<file path="config.mk">
export PLATFORM = ihp-sg13g2
export DESIGN_NAME = ring_barrier_multi
export DESIGN_NICKNAME = d
export VERILOG_FILES = /design/src/rtl/ring_barrier_multi_pkg.sv /design/src/rtl/ring_barrier_multi_channel.sv /design/src/rtl/ring_barrier_multi.sv
export SDC_FILE = /design/constraint.sdc
export NUM_CORES = 1
export LEC_CHECK = 0
export BUFFER_PORTS_ARGS = -buffer_cell sg13g2_buf_2
export CORE_ASPECT_RATIO = 1.1
export CORE_UTILIZATION = 45
export CTS_CLUSTER_SIZE = 6
export DETAILED_ROUTE_END_ITERATION = 12
export PLACE_DENSITY = 0.78
export SLEW_MARGIN = 20
export SYNTH_ARGS = -nofsm -noshare
export SYNTH_HDL_FRONTEND = slang
export SYNTH_SLANG_ARGS = --single-unit
</file>
<file path="constraint.sdc">
create_clock -name clock -period 3.85 [get_ports clock]
set_input_delay 0.5775 -clock clock [delete_from_list [all_inputs] [get_ports clock]]
set_output_delay 0.5775 -clock clock [all_outputs]
set_load 0.01 [all_outputs]
</file>
<file path="src/rtl/ring_barrier_multi_pkg.sv">
// ring_barrier_multi_pkg: slot code, op encodings and FSM states shared by the barrier unit
package ring_barrier_multi_pkg;
  localparam logic [3:0] SLOT_BARRIER = 4'hA;
  typedef enum logic [1:0] {
    OP_ARRIVE_WAIT = 2'b00,
    OP_ARRIVE_ONLY = 2'b01,
    OP_WAIT_ONLY   = 2'b10,
    OP_RSVD        = 2'b11
  } bar_op_e;
  typedef enum logic [1:0] {
    S_IDLE,
    S_WAIT_TOKEN,
    S_WAIT_GEN,
    S_DONE
  } bar_state_e;
endpackage

</file>
<file path="src/rtl/ring_barrier_multi_channel.sv">
// ring_barrier_multi_channel: one barrier channel, arrival counter plus wrapping generation
module ring_barrier_multi_channel #(
  parameter int CNT_W = 5,
  parameter int GEN_W = 2
) (
  input  logic             clock,
  input  logic             reset,
  input  logic             i_hit,
  input  logic [CNT_W-1:0] i_thr,
  output logic [GEN_W-1:0] o_gen_next
);
  logic [CNT_W-1:0] r_cnt;
  logic [GEN_W-1:0] r_gen;
  logic [CNT_W:0]   w_need;
  logic [CNT_W:0]   w_inc;
  logic             w_complete;
  always_comb begin
    w_need     = (i_thr == '0) ? {{CNT_W{1'b0}}, 1'b1} : {1'b0, i_thr};
    w_inc      = {1'b0, r_cnt} + 1'b1;
    w_complete = i_hit && (w_inc >= w_need);
    o_gen_next = w_complete ? r_gen + 1'b1 : r_gen;
  end
  always_ff @(posedge clock) begin
    if (reset) begin
      r_cnt <= '0;
      r_gen <= '0;
    end else if (i_hit) begin
      r_cnt <= w_complete ? '0 : w_inc[CNT_W-1:0];
      r_gen <= o_gen_next;
    end
  end
endmodule

</file>
<file path="src/rtl/ring_barrier_multi.sv">
// ring_barrier_multi: multi-channel split-phase ring barrier, FSM and ring drive over NBAR channels
module ring_barrier_multi
  import ring_barrier_multi_pkg::*;
#(
  parameter int NBAR  = 4,
  parameter int CNT_W = 5,
  parameter int GEN_W = 2,
  localparam int ID_W = $clog2(NBAR)
) (
  input  logic             clock,
  input  logic             reset,
  input  logic             selBarrier,
  input  logic [1:0]       barOp,
  input  logic [ID_W-1:0]  barId,
  input  logic [CNT_W-1:0] barThresh,
  input  logic [3:0]       whichCore,
  output logic             done,
  output logic             error,
  input  logic [31:0]      RingIn,
  input  logic [3:0]       SlotTypeIn,
  input  logic [3:0]       SourceIn,
  output logic [31:0]      barrierRingOut,
  output logic [3:0]       barrierSlotTypeOut,
  output logic [3:0]       barrierSourceOut,
  output logic             barrierDriveRing,
  output logic             barrierWantsToken,
  input  logic             barrierAcquireToken
);
  bar_state_e       r_state;
  bar_op_e          r_op;
  logic [ID_W-1:0]  r_id;
  logic [CNT_W-1:0] r_thr;
  logic [GEN_W-1:0] r_rec_gen;
  logic             r_pend;
  logic [ID_W-1:0]  r_pend_id;
  logic [GEN_W-1:0] r_pend_gen;
  logic             r_error;
  logic [ID_W-1:0]  w_ring_id;
  logic [CNT_W-1:0] w_ring_thr;
  logic             w_slot;
  logic             w_id_ok;
  logic             w_unused;
  logic [GEN_W-1:0] w_gen_next [NBAR];
  assign w_ring_id  = RingIn[ID_W-1:0];
  assign w_ring_thr = RingIn[ID_W+CNT_W-1:ID_W];
  assign w_slot     = (SlotTypeIn == SLOT_BARRIER) && (32'(w_ring_id) < NBAR);
  assign w_id_ok    = 32'(barId) < NBAR;
  assign w_unused   = ^{RingIn[31:ID_W+CNT_W], SourceIn};
  for (genvar c = 0; c < NBAR; c++) begin : g_ch
    ring_barrier_multi_channel #(.CNT_W(CNT_W), .GEN_W(GEN_W)) u_ch (
      .clock      (clock),
      .reset      (reset),
      .i_hit      (w_slot && (w_ring_id == ID_W'(c))),
      .i_thr      (w_ring_thr),
      .o_gen_next (w_gen_next[c])
    );
  end
  // Generation compares use the post-update value so done follows the completing slot by one cycle
  always_ff @(posedge clock) begin
    if (reset) begin
      r_state    <= S_IDLE;
      r_op       <= OP_ARRIVE_WAIT;
      r_id       <= '0;
      r_thr      <= '0;
      r_rec_gen  <= '0;
      r_pend     <= 1'b0;
      r_pend_id  <= '0;
      r_pend_gen <= '0;
      r_error    <= 1'b0;
    end else begin
      r_error <= 1'b0;
      case (r_state)
        S_IDLE: if (selBarrier) begin
          r_op  <= bar_op_e'(barOp);
          r_id  <= barId;
          r_thr <= barThresh;
          if (barOp == OP_RSVD || !w_id_ok) begin
            r_state <= S_DONE;
            r_error <= 1'b1;
          end else if (barOp == OP_WAIT_ONLY) begin
            if (!r_pend || r_pend_id != barId) begin
              r_state <= S_DONE;
              r_error <= 1'b1;
            end else begin
              r_rec_gen <= r_pend_gen;
              r_state   <= S_WAIT_GEN;
            end
          end else r_state <= S_WAIT_TOKEN;
        end
        S_WAIT_TOKEN: if (barrierAcquireToken) begin
          if (r_op == OP_ARRIVE_ONLY) begin
            r_pend     <= 1'b1;
            r_pend_id  <= r_id;
            r_pend_gen <= w_gen_next[r_id];
            r_state    <= S_DONE;
          end else begin
            r_rec_gen <= w_gen_next[r_id];
            r_state   <= S_WAIT_GEN;
          end
        end
        S_WAIT_GEN: if (w_gen_next[r_id] != r_rec_gen) begin
          r_state <= S_DONE;
          if (r_op == OP_WAIT_ONLY) r_pend <= 1'b0;
        end
        default: r_state <= S_IDLE;
      endcase
    end
  end
  assign done               = r_state == S_DONE;
  assign error              = r_error;
  assign barrierWantsToken  = r_state == S_WAIT_TOKEN;
  assign barrierDriveRing   = barrierWantsToken & barrierAcquireToken;
  assign barrierRingOut     = {{(32-ID_W-CNT_W){1'b0}}, r_thr, r_id};
  assign barrierSlotTypeOut = SLOT_BARRIER;
  assign barrierSourceOut   = whichCore;
endmodule

</file>
==> results of run 1 <==
[cell usage after synthesis]
master           count
sg13g2_nand4_1      13
sg13g2_tielo         1
sg13g2_nand2b_1     20
sg13g2_and3_1        8
sg13g2_nand2_1      50
sg13g2_inv_2         1
sg13g2_buf_16        2
sg13g2_xor2_1        6
sg13g2_mux2_2        1
sg13g2_or4_1         6
sg13g2_inv_1        18
sg13g2_nand3_1      13
sg13g2_buf_4         3
sg13g2_a21oi_1      37
sg13g2_and2_2        1
sg13g2_or3_1         5
sg13g2_buf_2        10
sg13g2_mux2_1        4
sg13g2_buf_8         7
sg13g2_o21ai_1      34
sg13g2_or4_2         2
sg13g2_a221oi_1     10
sg13g2_buf_1        51
sg13g2_dfrbpq_1     47
sg13g2_or3_2         1
sg13g2_nor2b_1      17
sg13g2_and4_1        4
sg13g2_a22oi_1      12
sg13g2_a21o_1       10
sg13g2_nor4_1        4
sg13g2_xnor2_1      11
sg13g2_tiehi         1
sg13g2_and2_1       18
sg13g2_nor3_1       11
sg13g2_or2_1         5
sg13g2_nor2_1       48
sg13g2_nand3b_1      6
[registers in the layout (all words and copies together), names as in the netlist]
register / flops
r_pend_id: 2
error: 1
r_thr: 5
r_id: 2
r_pend_gen: 2
r_rec_gen: 2
g_ch.u_ch.r_cnt: 20
r_pend: 1
r_state: 2
g_ch.u_ch.r_gen: 8
r_op: 2
[worst max-delay path by stage]
stage	depth (start not counted)	slack, ns	to
6_report	11	1.53	r_state[0]$_SDFFE_PP0P_
5_1_grt	11	1.37	r_state[0]$_SDFFE_PP0P_
3_5_place_dp	11	1.34	r_state[0]$_SDFFE_PP0P_
2_1_floorplan	10	1.91	r_state[0]$_SDFFE_PP0P_
4_1_cts	11	1.58	r_state[0]$_SDFFE_PP0P_
3_3_place_gp	11	1.39	r_state[0]$_SDFFE_PP0P_
[metrics by stage]
step	cell area [um^2]	std cells	hold WS (ns)	power (mW)	utilization, %
final	7040	563	0.301	0.986	48.8
after global placement	6900	553	0.286	0.792	47.8
after global routing	7040	563	0.325	1.03	48.8
after detailed placement	6900	553	0.292	0.796	47.8
after CTS	7040	563	0.305	0.994	48.8
after floorplan	7210	572	0.280	0.776	-
[worst reg2reg max path: cells and delay by family (launching register included)]
kind,cells,stage delay [ns]
AOI/OAI and AO/OA,4,0.72
buffers and inverters,1,0.15
DFF,1,0.21
and+or+nand+nor,4,0.79
[cell families (layout without fill, tap and decap cells)]
family          Yosys count  in the layout  synth area share, %
simple gates            232            232                 31.5
compound gates          103            103                 15.7
buf+inv                  92             83                 13.0
flops                    47             47                 34.5
xor+xnor                 17             17                 3.70
mux                       5              5                 1.39
other cells               2             76                0.218
[area by class of cell]
| class | count | area share (%) |
|---|---|---|
| Timing Repair Buffer | 54 | 6.44 |
| Clock buffer | 9 | 1.86 |
| Sequential cell | 47 | 32.7 |
| Tie cell | 76 | 7.84 |
| Multi-Input combinational cell | 357 | 49.6 |
| Clock inverter | 1 | 0.0773 |
| Inverter | 19 | 1.50 |
[power by group through the flow]
stage	clock network [mW]	logic [mW]	registers (mW)
6_report	0.197	0.105	0.684
5_1_grt	0.222	0.119	0.685
4_1_cts	0.207	0.103	0.683
3_5_place_dp	0	0.103	0.693
3_3_place_gp	0	0.0993	0.692
2_1_floorplan	0	0.0855	0.690
[per-layer routing]
| layer | vias to the layer above | GRT usage [%] | part of all wire, % |
|---|---|---|---|
| Metal2 | 1416 | 17.8 | 53 |
| Metal1 | 1757 | - | - |
| Metal3 | 92 | 10.8 | 43 |
| Metal5 | - | 0 | 0 |
| Metal4 | 0 | 0.0733 | 4.3 |
==> results.txt, run 1 <==
- Clock slew seen by the registers of the worst setup and hold paths: 0.05 ns
- The worst setup path is captured at a register.
- Horizontal die dimension: 151 um
- Remaining global-route overflow: 0
- I/O pins: 101
- Detailed placement finished with a half-perimeter wire length of 9930 um.
- Type of element launching the critical path: input port
- The detailed router placed 3265 vias in this run.
* Wire length of the first global-routing pass: 20000 um
- The clock network is responsible for 20.0% of the overall power.
- The analysis attributes to net switching a power of 0.183 mW.
- Combinational share of power: 10.6%
* Post-synthesis average cell area: 13.4 um^2
- Result of the run: completed
* Placeable core region: 14400 um^2
- The multi-input combinational cells in the finished layout cover a total of 3490 um^2.
* Tap Count: 0
- The synthesized design spends more area on one cell type than any other, namely sg13g2_dfrbpq_1.
- The clock period could shrink to 2.32 ns.
- Initial standard-cell utilization of the core: 46.2%
- Register share of total power: 69.4%
* Number of standard cells after synthesis: 498
- At the later pin of the worst-skew pair, clock insertion delay measures 0.23 ns.
- The min-delay analysis places its worst path in the category register to register.
* Startpoint of the worst register-to-register path: g_ch[2].u_ch.r_cnt[0]$_SDFFE_PP0P_
* Final layout net count: 621
* Setup slack after placement: 1.34 ns
- Number of setup violations in the final report: 0
- In the detailed route, the total length drawn on Metal3 is 5280 um.
* Hold Path Stages: 2
* Vias per std cell: 5.80
- Across all setup checks in the final design, the least slack found is 1.53 ns.
- TritonCTS built the clock tree.
- Floorplan die area: 24600 um^2
* DRC violation count after routing: 0
- Final critical-path share of the clock period: 60.4%
- Grouping stages by cell kind, the critical path spends the most delay in compound AO/OA/AOI/OAI gates.
- Largest net degree at the start of global routing: 9
* DR pass1 iterations: 4
* Antenna diodes: 0
- Worst Path Arrival: 2.42 ns
- The setup path with the least slack is of type input port to register.
* Commonest non-fill, non-tap cells in the layout: sg13g2_nand2_1, sg13g2_tiehi, sg13g2_nor2_1
* Area grow syn2layout: 5.49%
- Count of buffering cells on the critical path with inverters included: 2
- Sequential cells were found to cover 34.5% of the synthesized design area.
- Average wire per standard cell: 22.1 um
- Global routing used 7.00% of the available tracks.
- Ratio of cells with drive above 1 in the final layout: 8.70%
- The clock drives 47 sinks.
- Antenna violations before repair: 0
- The largest individual stage delay along the critical path comes from the cell sg13g2_a221oi_1.
- The signal on the critical path passes through buf_2 -> buf_1 -> or3_1 -> and2_2 -> o21ai_1 -> a221oi_1 -> or4_1 -> nand4_1 -> o21ai_1 -> a22oi_1 -> a221oi_1.
- Internal cell power: 0.802 mW
- Number of global-route vias before repair: 3224
- For this design the static power due to leakage is 478 nW.
- The sequential cells in the finished layout cover a total of 2300 um^2.
- In the final timing run, aggregate negative setup slack is 0 ns.
* Iteration-0 DRC count of the detailed router: 308
- The number of endpoints with negative hold slack in the final report was 0.
- In this run the most critical hold path is launched from r_thr[0]$_SDFFE_PP0P_.
* Post-CTS Hold Buffers: 0
- For hold timing, the worst endpoint is r_thr[0]$_SDFFE_PP0P_.
- Synthesis instantiated 37 different standard cells from the library.
- The H-tree generated during clock tree synthesis spans 3 levels.
- Critical Path Source: RingIn[4]
* Synth top area cells: sg13g2_dfrbpq_1, sg13g2_buf_1, sg13g2_nand2_1
- At the pin with the least slew margin, the transition time is 0.435 ns.
- Clock tree synthesis inserted a total of 9 buffers.
* Longest Clk Path Bufs: 2
- The setup check on the worst reg-to-reg path leaves a slack of 1.85 ns.
- Data required time of the critical path: 3.94 ns
- Summed over its instances, the top area cell type makes up 34.5% of the synthesized netlist area.
- Measured in cells, the most critical reg-to-reg path has a length of 9.
- Max-cap viol count: 0
* Post-detailed-routing wire length: 12400 um
- Of all nets on the critical path, the largest fanout is 8.
* Residual antenna-violating net count after detailed routing: 0
* Power per cell area: 140 nW/um^2
* Filler cells: 899
- The cell area that synthesis handed to floorplanning was 6670 um^2.
* Worst-case headroom to the max-slew limit: 82.6%
- Post-route clock skew: 0.00704 ns
* Cell Rows: 33
* Worst R2R End: r_state[0]$_SDFFE_PP0P_
- Most common library cell in the layout ignoring fill and taps: sg13g2_nand2_1
- Static timing analysis puts the maximum clock frequency at 430 MHz.
- Across the VDD grid, the largest voltage drop is 4.60 mV.
- Clock root cell: sg13g2_buf_4
- After clock tree synthesis, the setup repair step added 0 buffers.
* Switching Share: 18.6%
- The number of slew-limit violations in the final report is 0.
- Port-buffer cells: 34
- In the detailed route, the total length drawn on Metal4 is 534 um.
- For this run, the number of Yosys warnings is 1.
* Unrepaired setup endpoints after global routing: no
- Routability congestion estimate: 0.539
- Yosys reg bits: 47
- PostCTS Resize Cnt: 0
* Metal2 WL: 6600 um
* Die extent in y: 163 um
- The largest single stage delay on the critical path is 0.33 ns.
- Pins over their fanout limit: 0
(Power assumes the default switching activity.)
==> run 2, diff against run 1 <==
--- a/config.mk
+++ b/config.mk
@@ -10,7 +10,7 @@
 export CORE_UTILIZATION = 45
 export CTS_CLUSTER_SIZE = 6
 export DETAILED_ROUTE_END_ITERATION = 12
-export PLACE_DENSITY = 0.78
+export PLACE_DENSITY = 0.8
 export SLEW_MARGIN = 20
 export SYNTH_ARGS = -nofsm -noshare
 export SYNTH_HDL_FRONTEND = slang
==> constraint.sdc (replaced) <==
create_clock -name clock -period 1.9 [get_ports clock]
set_input_delay 0.285 -clock clock [delete_from_list [all_inputs] [get_ports clock]]
set_output_delay 0.285 -clock clock [all_outputs]
set_load 0.01 [all_outputs]
==> results.txt, run 2 (synthesized netlist as in run 1, its figures left out) <==
* Result of the run: completed
* Layout Cell Area excl Fill: 7310 um^2 (+3.9%)
- After layout, the worst path uses 92.4% of the clock period.
- The critical path goes through and2_2 -> a22oi_1 -> a221oi_1 -> buf_1 -> and4_1 -> or4_1 -> nand3_1 -> o21ai_1 -> a22oi_1 -> a221oi_1.
- Startpoint of the tightest hold check path: reset
- The overall track demand over capacity in global routing was 7.11% (+0.11 points).
* Die extent in y: 163 um (unchanged)
* Filler cells: 896 (-0.33%)
- Floorplan die area: 24600 um^2 (unchanged)
* Average wire per standard cell: 21.0 um (-4.7%)
- Pins over their fanout limit: 0 (unchanged)
- The number of endpoints with negative hold slack in the final report came to 0 (unchanged).
* Ratio of cells with drive above 1 in the final layout: 9.02% (+0.31 points)
- The Metal2 wire length is 6680 um (+1.1%).
* P_leak: 459 nW (-3.9%)
- The count of unresolved DRC violations after routing came to 0 (unchanged).
- The total of max-cap violations was 0 (unchanged).
* Post-detailed-routing wire length: 12600 um (+1.4%)
* Flip-flop count of the largest register, all copies and words added: 20 (unchanged)
* Initial standard-cell utilization of the core: 46.2% (unchanged)
- The endpoint arrival time on the critical path came to 1.85 ns (-0.57 ns).
* Via total after detailed routing: 3432 (+5.1%)
* Metal4 wire length: 546 um (+2.2%)
* Top flop regs: g_ch.u_ch.r_cnt x20, g_ch.u_ch.r_gen x8, r_thr x5
- FF/Latch Area: 2300 um^2 (about the same)
- The number of sinks on the clock net came to 47 (unchanged).
- The number of buffers inserted by port buffering was 34 (unchanged).
* Post-route insts no fill: 599 (+6.4%)
- The clock-pin slew on the worst setup and hold paths was 0.05 ns (about the same).
- Area grow syn2layout: 9.57%
- The per-cell via count in the routed design is 5.73 (-1.2%).
- The area taken by multi-input logic gates was 3490 um^2 (+0.16%).
- Longest Clk Path Bufs: 2 (unchanged)
- DR pass1 iterations: 4 (unchanged)
* Capturing element type of the critical path: register
- The H-tree level count is 3 (unchanged).
- The Metal3 layer wire length in the routed design is 5370 um (+1.6%).
- The utilization after layout came to 50.7% (+1.9 points).
- The number of hold buffers added after CTS is 0 (unchanged).
- Antenna violations before repair: 0 (unchanged)
* Worst R2R End: r_state[0]$_SDFFE_PP0P_
- Wire length of the first global-routing pass: 20800 um (+3.6%)
- The number of global-route vias before repair was 3402 (+5.5%).
- R2r setup slk: 0.14 ns (-1.71 ns)
- The headroom to the max-slew limit was 87.9% (+5.2 points).
* I/O pins: 101 (unchanged)
- Derived from the worst setup path, the maximum achievable clock frequency is 570 MHz.
- Worst-case vdd ir drop: 2.79 mV (-39%)
- Startpoint of the worst register-to-register path: g_ch[3].u_ch.r_cnt[0]$_SDFFE_PP0P_
- The slowest stage of the critical path is the sg13g2_dfrbpq_1 cell.
- The number of antenna cells inserted is 0 (unchanged).
- The number of nets with antenna violations after routing came to 0 (unchanged).
- Insertion delay of the later-clocked pin in the worst-skew pair: 0.24 ns (about the same)
- The area after detailed placement is 7140 um^2 (+3.4%).
* Final layout net count: 657 (+5.8%)
- TritonCTS built the clock tree.
- The tightest min-delay check is of the input port to register type.
- The highest metal layer carrying signal wires in the routed design is Metal4.
- The root buffer cell chosen for the clock tree is sg13g2_buf_4.
- Critical Path Source: g_ch[3].u_ch.r_cnt[0]$_SDFFE_PP0P_
- The maximum number of pins on one net before global-route repair is 9 (unchanged).
- The critical path is of the register to register type.
* Routability congestion estimate: 0.543 (+0.61%)
* Final number of max-transition violations: 0 (unchanged)
- The detailed placement HPWL was 10000 um (+0.87%).
- Data required time of the critical path: 1.99 ns (-1.95 ns)
* Total CTS buffers: 9 (unchanged)
* Depth of the most critical reg-to-reg path: 10 (+1)
- The final-layout setup total negative slack came to 0 ns (unchanged).
* Power per cell area: 274 nW/um^2 (+96%)
* Placeable core region: 14400 um^2 (unchanged)
- Remaining global-route overflow: 0 (unchanged)
* Cell Rows: 33 (unchanged)
* Type of element launching the critical path: register
- Leaving out fill and tap cells, the most frequent cell in the layout is sg13g2_buf_1.
- Counting I/O delays and the setup requirement, the final critical path takes 1.76 ns.
- The actual transition at the worst max-transition pin came to 0.304 ns (-0.132 ns).
- Number of setup violations in the final report: 0 (unchanged)
- More flip-flops sit in one register than any other, and that register is g_ch.u_ch.r_cnt.
- Cells after DPL: 585 (+5.8%)
- Crit path largest cell delay: 0.26 ns (-0.07 ns)
- The worst-case clock skew was 0.0103 ns (+0.00326 ns).
- The width of the die came to 151 um (unchanged).
- Commonest non-fill, non-tap cells in the layout: sg13g2_buf_1, sg13g2_nand2_1, sg13g2_tiehi
* Highest fanout seen on the critical path: 8 (unchanged)
* Tap Count: 0 (unchanged)
- Timing endpoint of the critical path: r_state[0]$_SDFFE_PP0P_
* Iteration-0 DRC count of the detailed router: 291 (-5.5%)
## run 2: worst max-delay path, delay by kind of cell, from the launching register on
kind                   cells  cell delay [ns]
AOI/OAI and AO/OA          5             0.62
buffers and inverters      1             0.14
DFF                        1             0.26
and+or+nand+nor            4             0.61
## run 2: worst min path at each step
stage	cells past startpoint	slack, ns	to
CTS	2	0.20	g_ch[1].u_ch.r_gen[1]$_SDFFE_PP0P_
floorplan	2	0.28	g_ch[0].u_ch.r_cnt[4]$_SDFFE_PP0P_
finish	2	0.21	g_ch[1].u_ch.r_gen[0]$_SDFFE_PP0P_
global route	2	0.19	g_ch[1].u_ch.r_gen[1]$_SDFFE_PP0P_
global placement	2	0.29	r_thr[3]$_SDFFE_PP0P_
detailed placement	2	0.30	r_thr[0]$_SDFFE_PP0P_
## run 2: layer usage
layer | vias up | global-route usage, %
Metal4 | 0 | 0.0916
Metal1 | 1822 | -
Metal2 | 1505 | 18.0
Metal5 | - | 0
Metal3 | 105 | 11.0
## run 2: per-stage QoR
stage               worst slack [ns]  hold WS (ns)  total power [mW]
detailed placement          -0.00503         0.299              1.62
global placement              0.0201         0.287              1.61
CTS                            0.117         0.201              2.01
finish                         0.144         0.214              2.00
floorplan                      0.248         0.280              1.57
global route                -0.00177         0.191              2.09
## run 2: final cells by class
cell class / instances / area share, %
Sequential cell: 47 / 31.5
Tie cell: 76 / 7.55
Inverter: 19 / 1.44
Clock inverter: 1 / 0.0745
Multi-Input combinational cell: 357 / 47.8
Clock buffer: 9 / 1.79
Timing Repair Buffer: 90 / 9.83
## run 2: where the power goes
group | switching, mW | internal, mW
logic | 0.135 | 0.0848
registers | 0.0167 | 1.37
clock network | 0.221 | 0.176
total | 0.372 | 1.63
## run 2: repair_timing
| item | 4_1_cts | 5_1_grt |
|---|---|---|
| endpoints found under the hold margin | 0 | 0 |
| resized for setup | 0 | 3 |
| setup endpoints to repair | 0 | 6 |
| setup buffers | 0 | 4 |
==> run 3, diff against run 2 <==
--- a/config.mk
+++ b/config.mk
@@ -7,10 +7,10 @@
 export LEC_CHECK = 0
 export BUFFER_PORTS_ARGS = -buffer_cell sg13g2_buf_2
 export CORE_ASPECT_RATIO = 1.1
-export CORE_UTILIZATION = 45
+export CORE_UTILIZATION = 50
 export CTS_CLUSTER_SIZE = 6
 export DETAILED_ROUTE_END_ITERATION = 12
-export PLACE_DENSITY = 0.8
+export PLACE_DENSITY = 0.87
 export SLEW_MARGIN = 20
 export SYNTH_ARGS = -nofsm -noshare
 export SYNTH_HDL_FRONTEND = slang
==> constraint.sdc (replaced) <==
create_clock -name clock -period 1.9 [get_ports clock]
set_input_delay 0.285 -clock clock [delete_from_list [all_inputs] [get_ports clock]]
set_output_delay 0.285 -clock clock [all_outputs]
set_load 0.1 [all_outputs]
==> results.txt, run 3 (synthesized netlist as in run 1, its figures left out) <==
- Post-CTS Hold Buffers: 0 (unchanged)
* WS Path Type: register to register
- The areal power density over the cells came to 294 nW/um^2 (+7.5%).
- The width of the die is 145 um (-3.9%).
* Result of the run: completed
- Max Freq: 570 MHz (+0.12%)
- Depth of the most critical reg-to-reg path: 11 (+1)
- Commonest non-fill, non-tap cells in the layout: sg13g2_buf_1, sg13g2_nand2_1, sg13g2_tiehi
- Setup repair after global routing left no endpoint under its margin.
- Final number of max-transition violations: 0 (unchanged)
* Number of setup violations in the final report: 0 (unchanged)
- The inserted tap cell count is 0 (unchanged).
- Clock net sink count: 47 (unchanged)
* Capturing element type of the critical path: register
- The minimum clock period after layout was 1.75 ns (-0.00210 ns).
* Max-cap viol count: 0 (unchanged)
* Critical Path Source: g_ch[2].u_ch.r_cnt[0]$_SDFFE_PP0P_
* Wire length of the first global-routing pass: 20600 um (-0.93%)
- In this run the critical register-to-register path is captured at r_rec_gen[0]$_SDFFE_PP0P_.
- The per-cell via count in the routed design came to 5.78 (+0.88%).
* DRC violation count after routing: 0 (unchanged)
- DR pass1 iterations: 6 (+2)
* Total power: 2.17 mW (+8.6%)
* Most common library cell in the layout ignoring fill and taps: sg13g2_buf_1
- The worst supply voltage drop on vdd was 6.44 mV (+130%).
- Endpoints failing hold: 0 (unchanged)
- The number of buffers inserted by port buffering was 34 (unchanged).
* Data required time of the critical path: 2.02 ns (+0.03 ns)
- Clock slew seen by the registers of the worst setup and hold paths: 0.05 ns (about the same)
- Startpoint of the tightest hold check path: barThresh[1]
* Flip-flop count of the largest register, all copies and words added: 20 (unchanged)
- Worst-case headroom to the max-slew limit: 88.4% (+0.54 points)
* Longest Clk Path Bufs: 2 (unchanged)
- Routability congestion estimate: 0.519 (-4.3%)
- The number of nets with antenna violations after routing came to 0 (unchanged).
- Post-detail-place hpwl: 10300 um (+3.0%)
* Insertion delay of the later-clocked pin in the worst-skew pair: 0.24 ns (about the same)
* Average wire per standard cell: 21.2 um (+0.67%)
* Placeable core region: 12800 um^2 (-11%)
- R2r setup slk: 0.15 ns (about the same)
- The post-route worst hold slack was 0.222 ns (+0.00801 ns).
- The number of rows created at floorplan is 31 (-6.1%).
- Initial standard-cell utilization of the core: 52.0% (+5.8 points)
- Top register by number of flip-flops: g_ch.u_ch.r_cnt
- Antenna diodes: 0 (unchanged)
- The endpoint arrival time on the critical path is 1.87 ns (+0.02 ns).
- The actual transition at the worst max-transition pin is 0.290 ns (-0.0134 ns).
- The residual overflow from global routing was 0 (unchanged).
- Via total after detailed routing: 3497 (+1.9%)
- Floorplan die area: 22700 um^2 (-7.8%)
- The largest registers in the layout are g_ch.u_ch.r_cnt x20, g_ch.u_ch.r_gen x8, r_thr x5.
- Startpoint of the worst register-to-register path: g_ch[2].u_ch.r_cnt[0]$_SDFFE_PP0P_
* Total CTS buffers: 9 (unchanged)
* Die extent in y: 156 um (-4.0%)
- The worst-path maximum fanout was 7 (-1).
- The leakage power total was 363 nW (-21%).
- Number of global-route vias before repair: 3346 (-1.6%)
- Type of element launching the critical path: register
- The number of antenna violations at the first check in global routing was 0 (unchanged).
* Tot GR Track Use: 7.70% (+0.59 points)
- The top-level I/O count came to 101 (unchanged).
* Ratio of cells with drive above 1 in the final layout: 11.2% (+2.2 points)
* Largest net degree at the start of global routing: 9 (unchanged)
* TritonCTS clock tree: built
* Final layout net count: 663 (+0.91%)
- Timing endpoint of the critical path: r_rec_gen[0]$_SDFFE_PP0P_
- The H-tree level count was 3 (unchanged).
* Post-detailed-routing wire length: 12800 um (+1.7%)
* Clock root cell: sg13g2_buf_4
- Pins over their fanout limit: 0 (unchanged)
- Final critical-path share of the clock period: 92.3% (-0.11 points)
* Area grow syn2layout: 10.7%
- Iteration-0 DRC count of the detailed router: 304 (+4.5%)
* Post-route clock skew: 0.00909 ns (-0.00121 ns)
- Path category of the worst min-delay check: input port to register
run 3: cell count changes in the layout (fill, tap and decap cells not counted), sizes merged:
| cell | before | now |
|---|---|---|
| buf | 99 | 105 |
run 3: worst min-delay path by stage:
| stage | to | slack [ns] | cells after the start |
|---|---|---|---|
| floorplan | g_ch[0].u_ch.r_cnt[4]$_SDFFE_PP0P_ | 0.28 | 2 |
| global placement | r_thr[2]$_SDFFE_PP0P_ | 0.29 | 2 |
| detailed placement | r_thr[0]$_SDFFE_PP0P_ | 0.29 | 2 |
| CTS | r_thr[0]$_SDFFE_PP0P_ | 0.21 | 3 |
| global route | r_thr[1]$_SDFFE_PP0P_ | 0.21 | 3 |
| finish | r_thr[1]$_SDFFE_PP0P_ | 0.22 | 3 |
run 3: routing by layer:
layer	vias up	routed length [um]	global-route usage, %
Metal5	-	0	0
Metal4	0	552	0.291
Metal1	1846	-	-
Metal2	1528	7010	21.4
Metal3	123	5240	10.7
run 3: worst max-delay path, cell delays in order (launching register included):
cell and delay [ns]:
sg13g2_dfrbpq_2 0.23, sg13g2_buf_2 0.11, sg13g2_a21oi_1 0.06, sg13g2_o21ai_1 0.10, sg13g2_o21ai_1 0.12, sg13g2_a221oi_1 0.25, sg13g2_or4_1 0.16, sg13g2_nand4_1 0.19
sg13g2_buf_1 0.11, sg13g2_nor2_1 0.11, sg13g2_a21o_1 0.15, sg13g2_o21ai_1 0.07
run 3: layout make-up:
cell class	count	area, um^2
tie	76	552
sequential	47	2320
inverter	19	105
timing repair buffer	96	786
clock buffer	9	131
fill	752	5440
multi-input combinational	357	3490
clock inverter	1	5.44
run 3: stage by stage:
stage | setup WS, ns | utilization, % | cells | TNS [ns] | area (um^2)
6_report | 0.147 | 57.6 | 605 | 0 | 7380
5_1_grt | 0.00338 | 57.6 | 605 | 0 | 7380
3_5_place_dp | -0.0270 | 56.1 | 590 | -0.0506 | 7190
2_1_floorplan | 0.232 | - | 572 | 0 | 7210
3_3_place_gp | 0.0161 | 56.1 | 590 | 0 | 7190
4_1_cts | 0.0608 | 57.1 | 600 | 0 | 7320
run 3: where the power goes:
group | total, mW | internal, mW | switching, mW
logic | 0.386 | 0.0872 | 0.298
registers | 1.39 | 1.37 | 0.0168
clock network | 0.401 | 0.176 | 0.225
total | 2.17 | 1.63 | 0.540
run 3: repair_timing:
| item | 4_1_cts | 5_1_grt |
|---|---|---|
| setup buffers | 0 | 5 |
| setup endpoints to repair | 0 | 6 |
| resized for setup | 0 | 11 |
